**src/rtl/ex_muldiv_pkg.sv**
```systemverilog
// Shared encodings for the execute-stage multiply/divide unit: funct3 op codes,
// FSM states and the divide special-case constants.
package ex_muldiv_pkg;

  localparam int MD_XLEN = 32;

  typedef enum logic [2:0] {
    MD_MUL    = 3'd0,
    MD_MULH   = 3'd1,
    MD_MULHSU = 3'd2,
    MD_MULHU  = 3'd3,
    MD_DIV    = 3'd4,
    MD_DIVU   = 3'd5,
    MD_REM    = 3'd6,
    MD_REMU   = 3'd7
  } md_op_e;

  typedef enum logic [1:0] {
    MD_IDLE = 2'd0,
    MD_CALC = 2'd1,
    MD_DONE = 2'd2
  } md_state_e;

  localparam logic [MD_XLEN-1:0] MD_DIV0_Q       = '1;
  localparam logic [MD_XLEN-1:0] MD_OVF_DIVIDEND = 32'h8000_0000;

  function automatic logic md_a_signed(input md_op_e op);
    return op inside {MD_MULH, MD_MULHSU, MD_DIV, MD_REM};
  endfunction

  function automatic logic md_b_signed(input md_op_e op);
    return op inside {MD_MULH, MD_DIV, MD_REM};
  endfunction

endpackage

```
**src/rtl/ex_muldiv_serial_div_step.sv**
```systemverilog
// One restoring-division step: shift the next dividend bit into the remainder
// and keep the subtraction only when it does not borrow.
module serial_div_step #(
  parameter int XLEN = 32
) (
  input  logic [XLEN-1:0] rem_i,
  input  logic [XLEN-1:0] quo_i,
  input  logic [XLEN-1:0] div_i,
  output logic [XLEN-1:0] rem_o,
  output logic [XLEN-1:0] quo_o
);

  logic [XLEN:0] shifted;
  logic [XLEN:0] diff;

  // rem_i < div_i always holds, so diff[XLEN] is a clean borrow flag.
  always_comb begin
    shifted = {rem_i, quo_i[XLEN-1]};
    diff    = shifted - {1'b0, div_i};
    rem_o   = diff[XLEN] ? shifted[XLEN-1:0] : diff[XLEN-1:0];
    quo_o   = {quo_i[XLEN-2:0], ~diff[XLEN]};
  end

endmodule

```
**src/rtl/ex_muldiv.sv**
```systemverilog
// Iterative RV32M multiply/divide unit (IDLE/CALC/DONE). Defining
// MULDIV_FAST_MUL_EN makes the four multiplies single-cycle combinational.
module ex_muldiv
  import ex_muldiv_pkg::*;
#(
  parameter int XLEN  = MD_XLEN,
  parameter int CNT_W = 6
) (
  input  logic            clk,
  input  logic            rst_n,
  input  logic            start,
  input  logic [2:0]      op,
  input  logic [XLEN-1:0] src_a,
  input  logic [XLEN-1:0] src_b,
  input  logic            flush,
  output logic            busy,
  output logic            valid,
  output logic [XLEN-1:0] result
);

  // Handshake: start is taken on any edge where busy=0 (IDLE or DONE) and
  // flush=0; valid pulses for one cycle and result is held until the next pulse.
  md_state_e         state_q;
  md_op_e            op_q;
  md_op_e            op_in;
  logic [2*XLEN-1:0] acc_q;
  logic [XLEN-1:0]   opb_q;
  logic [CNT_W-1:0]  cnt_q;
  logic              neg_q;
  logic              rneg_q;
  logic              valid_q;
  logic [XLEN-1:0]   result_q;

  logic              is_div, sa, sb, div_zero, div_ovf;
  logic [XLEN-1:0]   mag_a, mag_b;
  md_state_e         l_state;
  logic [2*XLEN-1:0] l_acc;
  logic [XLEN-1:0]   l_opb;
  logic              l_neg, l_rneg;

  assign op_in = md_op_e'(op);

`ifdef MULDIV_FAST_MUL_EN
  logic signed [2*XLEN+1:0] fast_prod;
  assign fast_prod = $signed({md_a_signed(op_in) & src_a[XLEN-1], src_a})
                   * $signed({md_b_signed(op_in) & src_b[XLEN-1], src_b});
`endif

  // Launch values: the accumulator holds {remainder, quotient} for divides and
  // {product_hi, multiplier} for multiplies; specials preload the final answer.
  always_comb begin
    is_div   = op[2];
    sa       = md_a_signed(op_in) & src_a[XLEN-1];
    sb       = md_b_signed(op_in) & src_b[XLEN-1];
    mag_a    = sa ? -src_a : src_a;
    mag_b    = sb ? -src_b : src_b;
    div_zero = is_div && (src_b == '0);
    div_ovf  = ((op_in == MD_DIV) || (op_in == MD_REM)) &&
               (src_a == MD_OVF_DIVIDEND) && (src_b == '1);
    l_state  = MD_CALC;
    l_acc    = is_div ? {{XLEN{1'b0}}, mag_a} : {{XLEN{1'b0}}, mag_b};
    l_opb    = is_div ? mag_b : mag_a;
    l_neg    = sa ^ sb;
    l_rneg   = sa;
    if (div_zero) begin
      l_state = MD_DONE;
      l_acc   = {src_a, MD_DIV0_Q};
      l_neg   = 1'b0;
      l_rneg  = 1'b0;
    end else if (div_ovf) begin
      l_state = MD_DONE;
      l_acc   = {{XLEN{1'b0}}, MD_OVF_DIVIDEND};
      l_neg   = 1'b0;
      l_rneg  = 1'b0;
    end
`ifdef MULDIV_FAST_MUL_EN
    else if (!is_div) begin
      l_state = MD_DONE;
      l_acc   = fast_prod[2*XLEN-1:0];
      l_neg   = 1'b0;
      l_rneg  = 1'b0;
    end
`endif
  end

  logic [XLEN:0]     mul_sum;
  logic [2*XLEN-1:0] mul_next;
  logic [XLEN-1:0]   div_rem, div_quo;

  assign mul_sum  = {1'b0, acc_q[2*XLEN-1:XLEN]} +
                    (acc_q[0] ? {1'b0, opb_q} : {(XLEN+1){1'b0}});
  assign mul_next = {mul_sum, acc_q[XLEN-1:1]};

  serial_div_step #(.XLEN(XLEN)) u_div_step (
    .rem_i (acc_q[2*XLEN-1:XLEN]),
    .quo_i (acc_q[XLEN-1:0]),
    .div_i (opb_q),
    .rem_o (div_rem),
    .quo_o (div_quo)
  );

  logic [2*XLEN-1:0] prod;
  logic [XLEN-1:0]   quo, rem, done_res;

  always_comb begin
    prod     = neg_q  ? -acc_q : acc_q;
    quo      = neg_q  ? -acc_q[XLEN-1:0] : acc_q[XLEN-1:0];
    rem      = rneg_q ? -acc_q[2*XLEN-1:XLEN] : acc_q[2*XLEN-1:XLEN];
    done_res = rem;
    case (op_q)
      MD_MUL:                       done_res = prod[XLEN-1:0];
      MD_MULH, MD_MULHSU, MD_MULHU: done_res = prod[2*XLEN-1:XLEN];
      MD_DIV, MD_DIVU:              done_res = quo;
      default:                      done_res = rem;
    endcase
  end

  always_ff @(posedge clk or negedge rst_n) begin
    if (!rst_n) begin
      state_q  <= MD_IDLE;
      op_q     <= MD_MUL;
      acc_q    <= '0;
      opb_q    <= '0;
      cnt_q    <= '0;
      neg_q    <= 1'b0;
      rneg_q   <= 1'b0;
      valid_q  <= 1'b0;
      result_q <= '0;
    end else begin
      valid_q <= 1'b0;
      case (state_q)
        MD_CALC: begin
          if (flush) begin
            state_q <= MD_IDLE;
          end else begin
            acc_q <= is_div_q() ? {div_rem, div_quo} : mul_next;
            cnt_q <= cnt_q - 1'b1;
            if (cnt_q == '0) state_q <= MD_DONE;
          end
        end
        MD_DONE: begin
          if (flush) begin
            state_q <= MD_IDLE;
          end else begin
            result_q <= done_res;
            valid_q  <= 1'b1;
            state_q  <= MD_IDLE;
            if (start) begin
              state_q <= l_state;
              op_q    <= op_in;
              acc_q   <= l_acc;
              opb_q   <= l_opb;
              neg_q   <= l_neg;
              rneg_q  <= l_rneg;
              cnt_q   <= CNT_W'(XLEN-1);
            end
          end
        end
        default: begin
          if (start && !flush) begin
            state_q <= l_state;
            op_q    <= op_in;
            acc_q   <= l_acc;
            opb_q   <= l_opb;
            neg_q   <= l_neg;
            rneg_q  <= l_rneg;
            cnt_q   <= CNT_W'(XLEN-1);
          end
        end
      endcase
    end
  end

  function automatic logic is_div_q();
    return op_q[2];
  endfunction

  assign busy   = (state_q == MD_CALC);
  assign valid  = valid_q;
  assign result = result_q;

endmodule

```
**config.mk**
```make
export PLATFORM = asap7
export DESIGN_NAME = ex_muldiv
export DESIGN_NICKNAME = d
export VERILOG_FILES = /design/src/rtl/ex_muldiv_pkg.sv /design/src/rtl/ex_muldiv_serial_div_step.sv /design/src/rtl/ex_muldiv.sv
export SDC_FILE = /design/constraint.sdc
export NUM_CORES = 1
export LEC_CHECK = 0
export CAP_MARGIN = 20
export CORE_UTILIZATION = 38
export CORNER = WC
export DETAILED_ROUTE_END_ITERATION = 10
export DONT_BUFFER_PORTS = 1
export MAX_ROUTING_LAYER = M5
export PLACE_DENSITY_LB_ADDON = 0.25
export SLEW_MARGIN = 25
export SYNTH_ARGS = -nofsm -noshare
export SYNTH_HDL_FRONTEND = slang
export SYNTH_HIERARCHICAL = 1
export SYNTH_MINIMUM_KEEP_SIZE = 0
export SYNTH_SLANG_ARGS = --single-unit
```
**constraint.sdc**
```tcl
# times in ps, capacitances in fF
create_clock -name clk -period 1918 [get_ports clk]
set_input_delay 383.6 -clock clk [delete_from_list [all_inputs] [get_ports clk]]
set_output_delay 383.6 -clock clk [all_outputs]
set_load 5 [all_outputs]
```
Yosys cells after proc, flatten, opt, wreduce, memory -nomap -nowiden
Index checks and enable logic that the tools add are counted.
{"block": "totals", "ramBits": 0, "out_inout_bits": 34, "mem_bits_ro": 0, "latch_bits": 0, "n_memories": 0, "word_cells": 112, "reg_bits": 142}
{"block": "op_classes", "multipliers": 0, "n_eq_ne": 17, "shift": 0, "addsub": 8, "muxes": 53, "reduce_logical": 19, "div_mod_pow": 0, "bitwise": 6, "n_lt_le_gt_ge": 0}
{"op": "$mux 64", "n": 7}
{"op": "$mux 32", "n": 12}
{"op": "$neg 32->32", "n": 4}
{"op": "$pmux 64 s2", "n": 1}
{"op": "$pmux 32 s3", "n": 1}
{"op": "$eq 32x32->1 const B", "n": 2}
{"op": "$neg 64->64", "n": 1}
{"op": "$pmux 32 s2", "n": 1}
{"op": "$add 32x32->33", "n": 1}
{"op": "$sub 33x32->33", "n": 1}
{"op": "$logic_not 32->1", "n": 1}
{"op": "$mux 6", "n": 4}
{"op": "$mux 2", "n": 7}
{"op": "$eq 3x3->1 const B", "n": 4}
{"op": "$mux 1", "n": 12}
{"op": "$pmux 6 s2", "n": 1}
{"op": "$eq 3x2->1 const B", "n": 3}
{"op": "$mux 3", "n": 3}
{"op": "$reduce_and 4->1", "n": 2}
{"op": "$eq 3x1->1 const B", "n": 2}
{"op": "$logic_not 6->1", "n": 1}
{"op": "$ne 2x2->1 const B", "n": 3}
{"op": "$pmux 3 s2", "n": 1}
{"op": "$reduce_bool 3->1", "n": 2}
{"op": "other kinds (18)", "n": 26}

Depth between registers and ports, before layout
Gate-level depths: netlist of run 1.
{"block": "depth", "word_depth": 10, "mapped_depth": 17, "mapped_depth_nobuf": 16}

By module
Netlist of run 1, hierarchy kept.
{"mod": "ex_muldiv", "cells_per_inst": 1965, "instances": 1, "seq_area_each_um2": 53.829, "area_each_um2": 240.614}
{"mod": "serial_div_step", "cells_per_inst": 484, "instances": 1, "seq_area_each_um2": 0.000, "area_each_um2": 51.949}

Worst setup path after synthesis of run 1
No wires, ideal clock.
{"block": "synth_timing", "path_type": "input to register", "start": "in src_a[3]", "end": "reg acc_q[28]", "path_slack_ps": 1017.8, "stages": 9, "t_arrival_ps": 860.4, "required_time_ps": 1878.2, "setup_time_ps": 39.8, "cell_sequence": "OR5x2 -> OR4x2 -> OR3x2 -> OR3x2 -> AND2x2 -> XNOR2x1 -> AO21x1 -> AO221x1 -> OAI21x1"}
{"block": "synth_between", "elab_chain_len": 8, "word_cells_on_any_way": 12}
{"element": "start: declaration", "line": "ex_muldiv.sv:13", "source": "input logic [XLEN-1:0] src_a,"}
{"element": "$neg 32->32 / $eq 32x32->1 (equally long branches)", "line": "ex_muldiv.sv:55, ex_muldiv.sv:59"}
{"element": "$mux 32 / $logic_and 1x1->1 (equally long branches)", "line": "ex_muldiv.sv:55, ex_muldiv.sv:58"}
{"element": "$mux 32 / $logic_and 1x1->1 (equally long branches)", "line": "ex_muldiv.sv:61, ex_muldiv.sv:59"}
{"element": "$mux 32 *", "line": "ex_muldiv.sv:70", "source": "end else if (div_ovf) begin"}
{"element": "$mux 64 *", "line": "ex_muldiv.sv:65", "source": "if (div_zero) begin"}
{"element": "$mux 64", "line": "ex_muldiv.sv:148", "source": "if (start) begin"}
{"element": "$mux 64", "line": "ex_muldiv.sv:142", "source": "if (flush) begin"}
{"element": "$pmux 64 s2 *", "line": "ex_muldiv.sv:131", "source": "case (state_q)"}
{"element": "end signal: assignment", "line": "ex_muldiv.sv:136", "source": "acc_q <= is_div_q() ? {div_rem, div_quo} : mul_next;"}
{"element": "end signal: assignment", "line": "ex_muldiv.sv:151", "source": "acc_q <= l_acc;"}
{"element": "end signal: assignment", "line": "ex_muldiv.sv:163", "source": "acc_q <= l_acc;"}
{"element": "end: declaration", "line": "ex_muldiv.sv:26", "source": "logic [2*XLEN-1:0] acc_q;"}
Mark *: on every way between the ends. The rest lies on a longest branch, timed or not. The select of a mux whose other input is x is not followed.
A chain may end at the register's enable or synchronous reset.

Final worst setup path of run 1
{"block": "layout_timing", "start": "reg acc_q[32]", "end": "reg acc_q[41]"}
{"block": "layout_between", "elab_chain_len": 5, "word_cells_on_any_way": 6}
{"element": "$sub 33x32->33", "line": "ex_muldiv_serial_div_step.sv:19", "source": "diff = shifted - {1'b0, div_i};"}
{"element": "$mux 32", "line": "ex_muldiv_serial_div_step.sv:20", "source": "rem_o = diff[XLEN] ? shifted[XLEN-1:0] : diff[XLEN-1:0];"}
{"element": "via div_rem[9]", "line": "ex_muldiv.sv:88", "source": "logic [XLEN-1:0] div_rem, div_quo;"}
{"element": "$mux 64", "line": "ex_muldiv.sv:136"}
{"element": "$mux 64", "line": "ex_muldiv.sv:133", "source": "if (flush) begin"}
{"element": "$pmux 64 s2", "line": "ex_muldiv.sv:131"}
The timed path passes the listed nets, and every way through them passes these cells. The select of a mux whose other input is x is not followed.

==> results.py, run 1 <==
metrics = {
    "route": {
        "drc": 0,
        "totalWireLength_um": 9091,
        "first_pass_iters": 7,
        "dr_wl_m3_um": 4280,
        "top_layer": "M5",
        "wire_per_inst_um": 3.335,
        "wl_m2_um": 3290,
        "vias": 24420,
        "vias_per_cell": 8.960,
        "wl_m4_um": 1215,
        "ant_nets": 0,
        "initialDrtViolationCount": 644,
    },
    "setup_path": {
        "startpoint_type": "flip-flop",
        "cp_top_family": "compound AO/OA/AOI/OAI gates",
        "crit_required_ps": 1999,
        "arrival_ps": 1111,
        "cp_max_fo": 11,
        "cp_cell_sequence": "INVx1 -> INVx1 -> FAx1 -> MAJx2 -> OA211x2 -> OR3x1 -> AO21x1 -> AND4x2 -> OR3x1 -> OA211x2 -> XOR2x2 -> AND2x2 -> AO21x1 -> AO22x1 -> OA21x2",
        "cp-end-kind": "flip-flop",
        "path_buf_inv": 2,
        "crit_path_max_incr_delay_ps": 152,
        "critPathSlowestCell": "DFFASRHQNx1",
        "critPathKind": "reg -> reg",
    },
    "floorplanning": {
        "die_h_um": 29.75,
        "std_cell_rows": 102,
        "die-area_um2": 884.9,
        "io_pins": 105,
        "initial_utilization_pct": 38.35,
        "core-area_um2": 762.9,
        "die_x_um": 29.75,
    },
    "layout": {
        "fillCellCount": 3908,
        "final_nets": 2531,
        "seqCellArea_um2": 53.83,
        "area_growth_pct": 3.922,
        "postLayoutCoreUtil_pct": 39.85,
        "multiInputGateArea_um2": 214.0,
        "drive_above_1_share_pct": 36.15,
        "antennaDiodeCount": 0,
    },
    "power": {
        "leakagePower_nw": 3057,
        "ir_worst_vdd_v": 0.0007870,
        "p_per_area_mw_per_mm2": 2304,
        "power_mw": 0.7005,
    },
    "sta": {
        "finClkSkew_ps": 12.55,
        "relSlewSlack_pct": 28.18,
        "rsz0062_at_grt": "false",
        "final_hold_viol_count": 0,
        "final.period_utilization_pct": 53.70,
        "worst_pin_slew_ps": 229.8,
        "finalSetupTns_ps": 0,
        "slew_viol_final": 0,
        "setup_viol": 0,
        "max_freq_mhz": 970.8,
        "hold_ws_ps": 87.48,
        "fin_crit_ps": 1030,
    },
    "placement": {
        "gp_congestion": 0.7233,
        "portBuffers": 0,
        "dp_hpwl_um": 7134,
    },
    "grt": {
        "grt_pass1_wl_um": 12890,
        "grt_overflow_total": 0,
        "grt.total_usage_pct": 15.47,
        "grt_max_degree": 143,
        "first_global_vias": 20560,
    },
    "synth": {
        "avgSynthCellArea_um2": 0.1195,
        "ys_warn_count": 33,
        "ys.flop_type": "DFFASRHQNx1",
        "synth_cell_types": 53,
        "postSynthCellCount": 2449,
        "synth-seq-cells": 142,
        "synth-async-reset-ratio_pct": 100.0,
        "syn_area_um2": 292.6,
        "yosysSeqAreaShare_pct": 18.40,
    },
    "clock_tree": {
        "clk_latency_ps": 121,
        "cts.sink_count": 142,
        "cts_tree": "done",
        "cts_resized": 0,
        "clockBufferDepth": 2,
        "ctsHoldBuffers": 0,
        "cts-buffers-inserted": 17,
        "cts_max_level": 4,
        "cts_root_buf": "BUFx8",
        "clk_pin_slew_ps": 21,
        "cts_setup_buffers": 0,
    },
    "hold_path": {
        "hp-class": "reg -> reg",
    },
    "outcome": {
        "status": "finished, final reports clean",
    },
    "flow_run": {
        "maxCapViolCount": 0,
    },
}
==> worst register-to-register path: stages (launching register included) <==
cell         delay (ps)
DFFASRHQNx1         152
INVx1                93
INVx1                45
FAx1                 48
MAJx2                58
OA211x2              52
OR3x1                58
AO21x1               59
AND4x2               49
OR3x1               106
OA211x2             104
XOR2x2               52
AND2x2               30
AO21x1               24
AO22x1               33
OA21x2               32
==> synthesized netlist by cell type (3+ instances only) <==
master / instances / share of area (%)
INVx2: 3 / 0.060
AOI221x1: 6 / 0.42
MAJx2: 37 / 1.7
NOR2x1: 122 / 3.6
INVx1: 219 / 3.3
AND2x2: 157 / 4.7
NAND2x1: 111 / 3.3
XOR2x2: 53 / 2.9
AO31x2: 23 / 1.8
AND5x1: 18 / 0.72
BUFx6f: 3 / 0.15
OR4x1: 14 / 0.49
AOI22x1: 10 / 0.50
OR2x2: 49 / 1.5
AO221x1: 67 / 3.3
OA22x2: 15 / 0.75
OA222x2: 5 / 0.30
OA21x2: 131 / 4.6
OA31x2: 7 / 0.52
OAI21x1: 50 / 2.0
AOI211x1: 17 / 1.0
NOR3x1: 5 / 0.27
AND4x1: 51 / 1.8
AND3x1: 122 / 3.6
OR5x1: 8 / 0.32
OA211x2: 76 / 3.0
AO32x1: 23 / 0.92
OAI22x1: 9 / 0.45
AND5x2: 3 / 0.30
AOI21x1: 39 / 1.6
BUFx3: 14 / 0.42
AO222x2: 7 / 0.42
DFFASRHQNx1: 142 / 18
NAND3x1: 5 / 0.27
BUFx2: 178 / 4.4
AO211x2: 7 / 0.56
AO21x1: 284 / 8.5
OR3x1: 92 / 2.8
AO22x1: 14 / 0.63
XNOR2x2: 225 / 12
XNOR2x1: 10 / 0.60
==> path summary, 6_finish.rpt <==
path	startpoint	endpoint	slack, ps	depth (start not counted)
worst min-delay path	result[19]	result[19]	87	1
worst max register to register	acc_q[32]	acc_q[41]	888	15
worst min register to register	result[19]	result[19]	87	1
worst max-delay path	acc_q[32]	acc_q[41]	888	15
max in group asynchronous	rst_n	result[10]	1551	1
min in group asynchronous	rst_n	cnt_q[2]	228	0
==> metrics by stage <==
stage	cells	worst slack, ps	cell area [um^2]
global placement	2684	838.5	294.2
global route	2726	873.3	304.0
floorplan	2590	1018	298.7
detailed placement	2690	833.6	295.2
finish	2726	888.0	304.0
CTS	2721	907.0	302.4
==> registers in the layout, indices dropped and copies added, names as in the netlist <==
name / count
op_q: 3
result: 32
neg_q: 1
valid: 1
acc_q: 64
opb_q: 32
state_q: 2
cnt_q: 6
rneg_q: 1
==> area by class of cell <==
type | count | share of cell area, %
clock buffers | 18 | 1.813
well taps | 256 | 2.455
multi-input cells | 1887 | 70.39
repair buffers | 46 | 1.794
tie cells | 142 | 2.043
flip-flops and latches | 142 | 17.70
clock inverters | 13 | 0.5611
inverters | 222 | 3.242
==> placed cells by master, fill, tap and decap left out, types with 17 or more instances in the layout <==
cell type,n
AND2x2,157
AOI211x1,17
OR2x2,49
XNOR2x2,225
OA21x2,131
OAI21x1,50
AO32x1,23
BUFx16f,18
MAJx2,37
DFFASRHQNx1,142
TIEHIx1,142
NAND2x1,111
AOI21x1,39
AND3x1,122
NOR2x1,122
INVx1,214
AND4x1,51
AO31x2,23
AO221x1,67
OR3x1,92
OA211x2,76
BUFx2,26
AO21x1,284
XOR2x2,53
AND5x1,18
==> layer usage <==
layer	up-vias	track usage, %
M5	0	2.871
M4	188	4.424
M7	-	-
M3	1836	23.27
M1	8496	-
M2	13900	27.53
M6	0	-
==> power breakdown <==
part	internal, mW	switching [mW]	total [mW]
Clock	0.0516	0.0366	0.0883
Sequential	0.0863	0.0333	0.120
Combinational	0.254	0.236	0.492
==> kinds of logic (layout without fill, tap and decap cells) <==
| logic type | count (synthesis) | in the layout | share of synthesized area (%) |
|---|---|---|---|
| buffers and inverters | 419 | 299 | 8.437 |
| adder cells (fa/ha/maj) | 39 | 39 | 1.799 |
| flip-flops | 142 | 142 | 18.40 |
| AND/OR/NAND/NOR | 767 | 767 | 24.07 |
| XOR/XNOR | 288 | 288 | 15.84 |
| AO/OA/AOI/OAI | 793 | 793 | 31.44 |
| other | 1 | 142 | 0.01495 |
(Power assumes the default switching activity.)
==> inputs of run 2 (changes only) <==
- clock period: 1918 -> 1030 ps (I/O delays scaled with it)
==> results.py, run 2 (same netlist as run 1, synthesis figures left out) <==
metrics = {
    "layout": {
        "final_cell_mix": "AO21x1 (284), XNOR2x2 (225), INVx1 (214)",
        "layout_commonest_cell": "AO21x1",
        "top_register": "acc_q",
        "drive_above_1_share_pct": 37.10,
        "final_nets": 2567,
        "largest_reg_flops": 64,
        "area_growth_pct": 4.440,
        "postLayoutCoreUtil_pct": 40.05,
        "antennaDiodeCount": 0,
    },
    "setup_path": {
        "critPathKind": "reg -> reg",
        "r2r_start": "acc_q[31]",
        "rr_worst_depth": 16,
        "crit_required_ps": 1115,
        "startpoint_type": "flip-flop",
        "rr_endpoint": "acc_q[41]",
        "setup.worst_path.start": "acc_q[31]",
        "cp-end-kind": "flip-flop",
        "reg2reg_slack_ps": 105,
        "cp_max_fo": 11,
        "arrival_ps": 1010,
    },
    "clock_tree": {
        "cts_setup_buffers": 0,
        "cts_tree": "done",
        "cts_resized": 0,
        "cts_max_level": 4,
        "ctsHoldBuffers": 0,
        "clockBufferDepth": 2,
        "cts_root_buf": "BUFx8",
        "clk_latency_ps": 128,
        "clk_pin_slew_ps": 21,
        "cts.sink_count": 142,
        "cts-buffers-inserted": 17,
    },
    "grt": {
        "first_global_vias": 20460,
        "grt_pass1_wl_um": 13250,
        "grt.total_usage_pct": 16.14,
        "grt_max_degree": 143,
        "grt_overflow_total": 0,
    },
    "power": {
        "p_per_area_mw_per_mm2": 4300,
        "p_int_mw": 0.7364,
        "pwr-share-comb_pct": 71.4,
        "ir_worst_vdd_v": 0.001515,
        "clockPowerShare_pct": 12.8,
        "switchingPower_mw": 0.5746,
        "switching_share_pct": 43.73,
        "leakagePower_nw": 3076,
        "p_seq_share_pct": 15.8,
    },
    "floorplanning": {
        "io_pins": 105,
        "die-area_um2": 884.9,
        "die_x_um": 29.75,
        "std_cell_rows": 102,
        "core-area_um2": 762.9,
        "initial_utilization_pct": 38.35,
        "die_h_um": 29.75,
    },
    "route": {
        "vias_per_cell": 8.924,
        "ant_nets": 0,
        "first_pass_iters": 7,
        "vias": 24660,
        "drc": 0,
        "totalWireLength_um": 9377,
        "initialDrtViolationCount": 776,
        "wire_per_inst_um": 3.394,
    },
    "sta": {
        "worst_pin_slew_ps": 223.5,
        "finClkSkew_ps": 17.35,
        "final.period_utilization_pct": 89.84,
        "fin_crit_ps": 925.4,
        "setup_viol": 0,
        "slew_viol_final": 0,
        "rsz0062_at_grt": "false",
        "final_hold_viol_count": 0,
        "finalSetupTns_ps": 0,
        "max_freq_mhz": 1081,
        "relSlewSlack_pct": 30.17,
    },
    "outcome": {
        "status": "finished, final reports clean",
    },
    "placement": {
        "gp_congestion": 0.7272,
        "dp_hpwl_um": 7411,
        "portBuffers": 0,
    },
    "flow_run": {
        "maxCapViolCount": 0,
    },
    "hold_path": {
        "hp-class": "in -> async",
    },
}
run 2: changes by cell type in the layout (fill, tap and decap cells not counted), moves of 2 or more:
cell and delta:
BUFx2 +34, BUFx6f +6, BUFx3 +4, BUFx10 -3
BUFx5 -3, BUFx16f -2, CKINVDCx5p33 -2, INVx6 +2
run 2: worst max-delay path by stage:
stage / to
detailed placement: acc_q[41]
global placement: acc_q[41]
floorplan: acc_q[39]
CTS: acc_q[41]
global route: acc_q[41]
finish: acc_q[41]
run 2: metrics by stage:
stage                     power, mW  setup WS [ps]  instance area, um^2  hold WS (ps)  std cells
final                         1.314          104.6                305.6         47.83       2763
after detailed placement      1.132          121.1                297.5         85.68       2725
after global placement        1.128          121.9                297.1         83.93       2721
after global routing          1.354          87.10                305.6         39.69       2763
after floorplan               1.026          204.8                298.7         80.67       2590
after CTS                     1.303          113.4                304.5         42.97       2757
run 2: cell type report:
| type | count | area, um^2 |
|---|---|---|
| Timing Repair Buffer | 82 | 7.203 |
| Multi-Input combinational cell | 1887 | 214.0 |
| Tap cell | 256 | 7.465 |
| Tie cell | 142 | 6.211 |
| Sequential cell | 142 | 53.83 |
| Clock buffer | 19 | 5.686 |
| Fill cell | 3864 | 457.4 |
| Inverter | 222 | 9.856 |
| Clock inverter | 13 | 1.298 |
run 2: worst max-delay path, stage by stage (launching register included):
cell and delay [ps]:
DFFASRHQNx1 111, INVx1 54, INVx1 33, AND2x2 37, FAx1 34, MAJx2 55
OA211x2 51, OR3x1 58, AO21x1 57, AND4x2 48, OR3x1 91, OA211x2 89
XOR2x2 51, AND2x2 29, AO21x1 23, AO22x1 32, OA21x2 32
run 2: routing by layer:
| layer | wire length (um) | GRT usage (%) | vias to the layer above |
|---|---|---|---|
| M1 | - | - | 8567 |
| M2 | 3488 | 29.14 | 14000 |
| M3 | 4413 | 24.17 | 1905 |
| M4 | 1185 | 4.342 | 188 |
| M5 | 289 | 2.934 | 0 |
| M6 | 0 | - | 0 |
| M7 | 0 | - | - |
run 2: power groups by stage:
stage / sequential (mW) / combinational [mW] / clock, mW
after floorplan: 0.190 / 0.836 / 0
after detailed placement: 0.208 / 0.923 / 0
after CTS: 0.207 / 0.926 / 0.170
after global placement: 0.209 / 0.918 / 0
final: 0.207 / 0.939 / 0.168
after global routing: 0.210 / 0.969 / 0.175
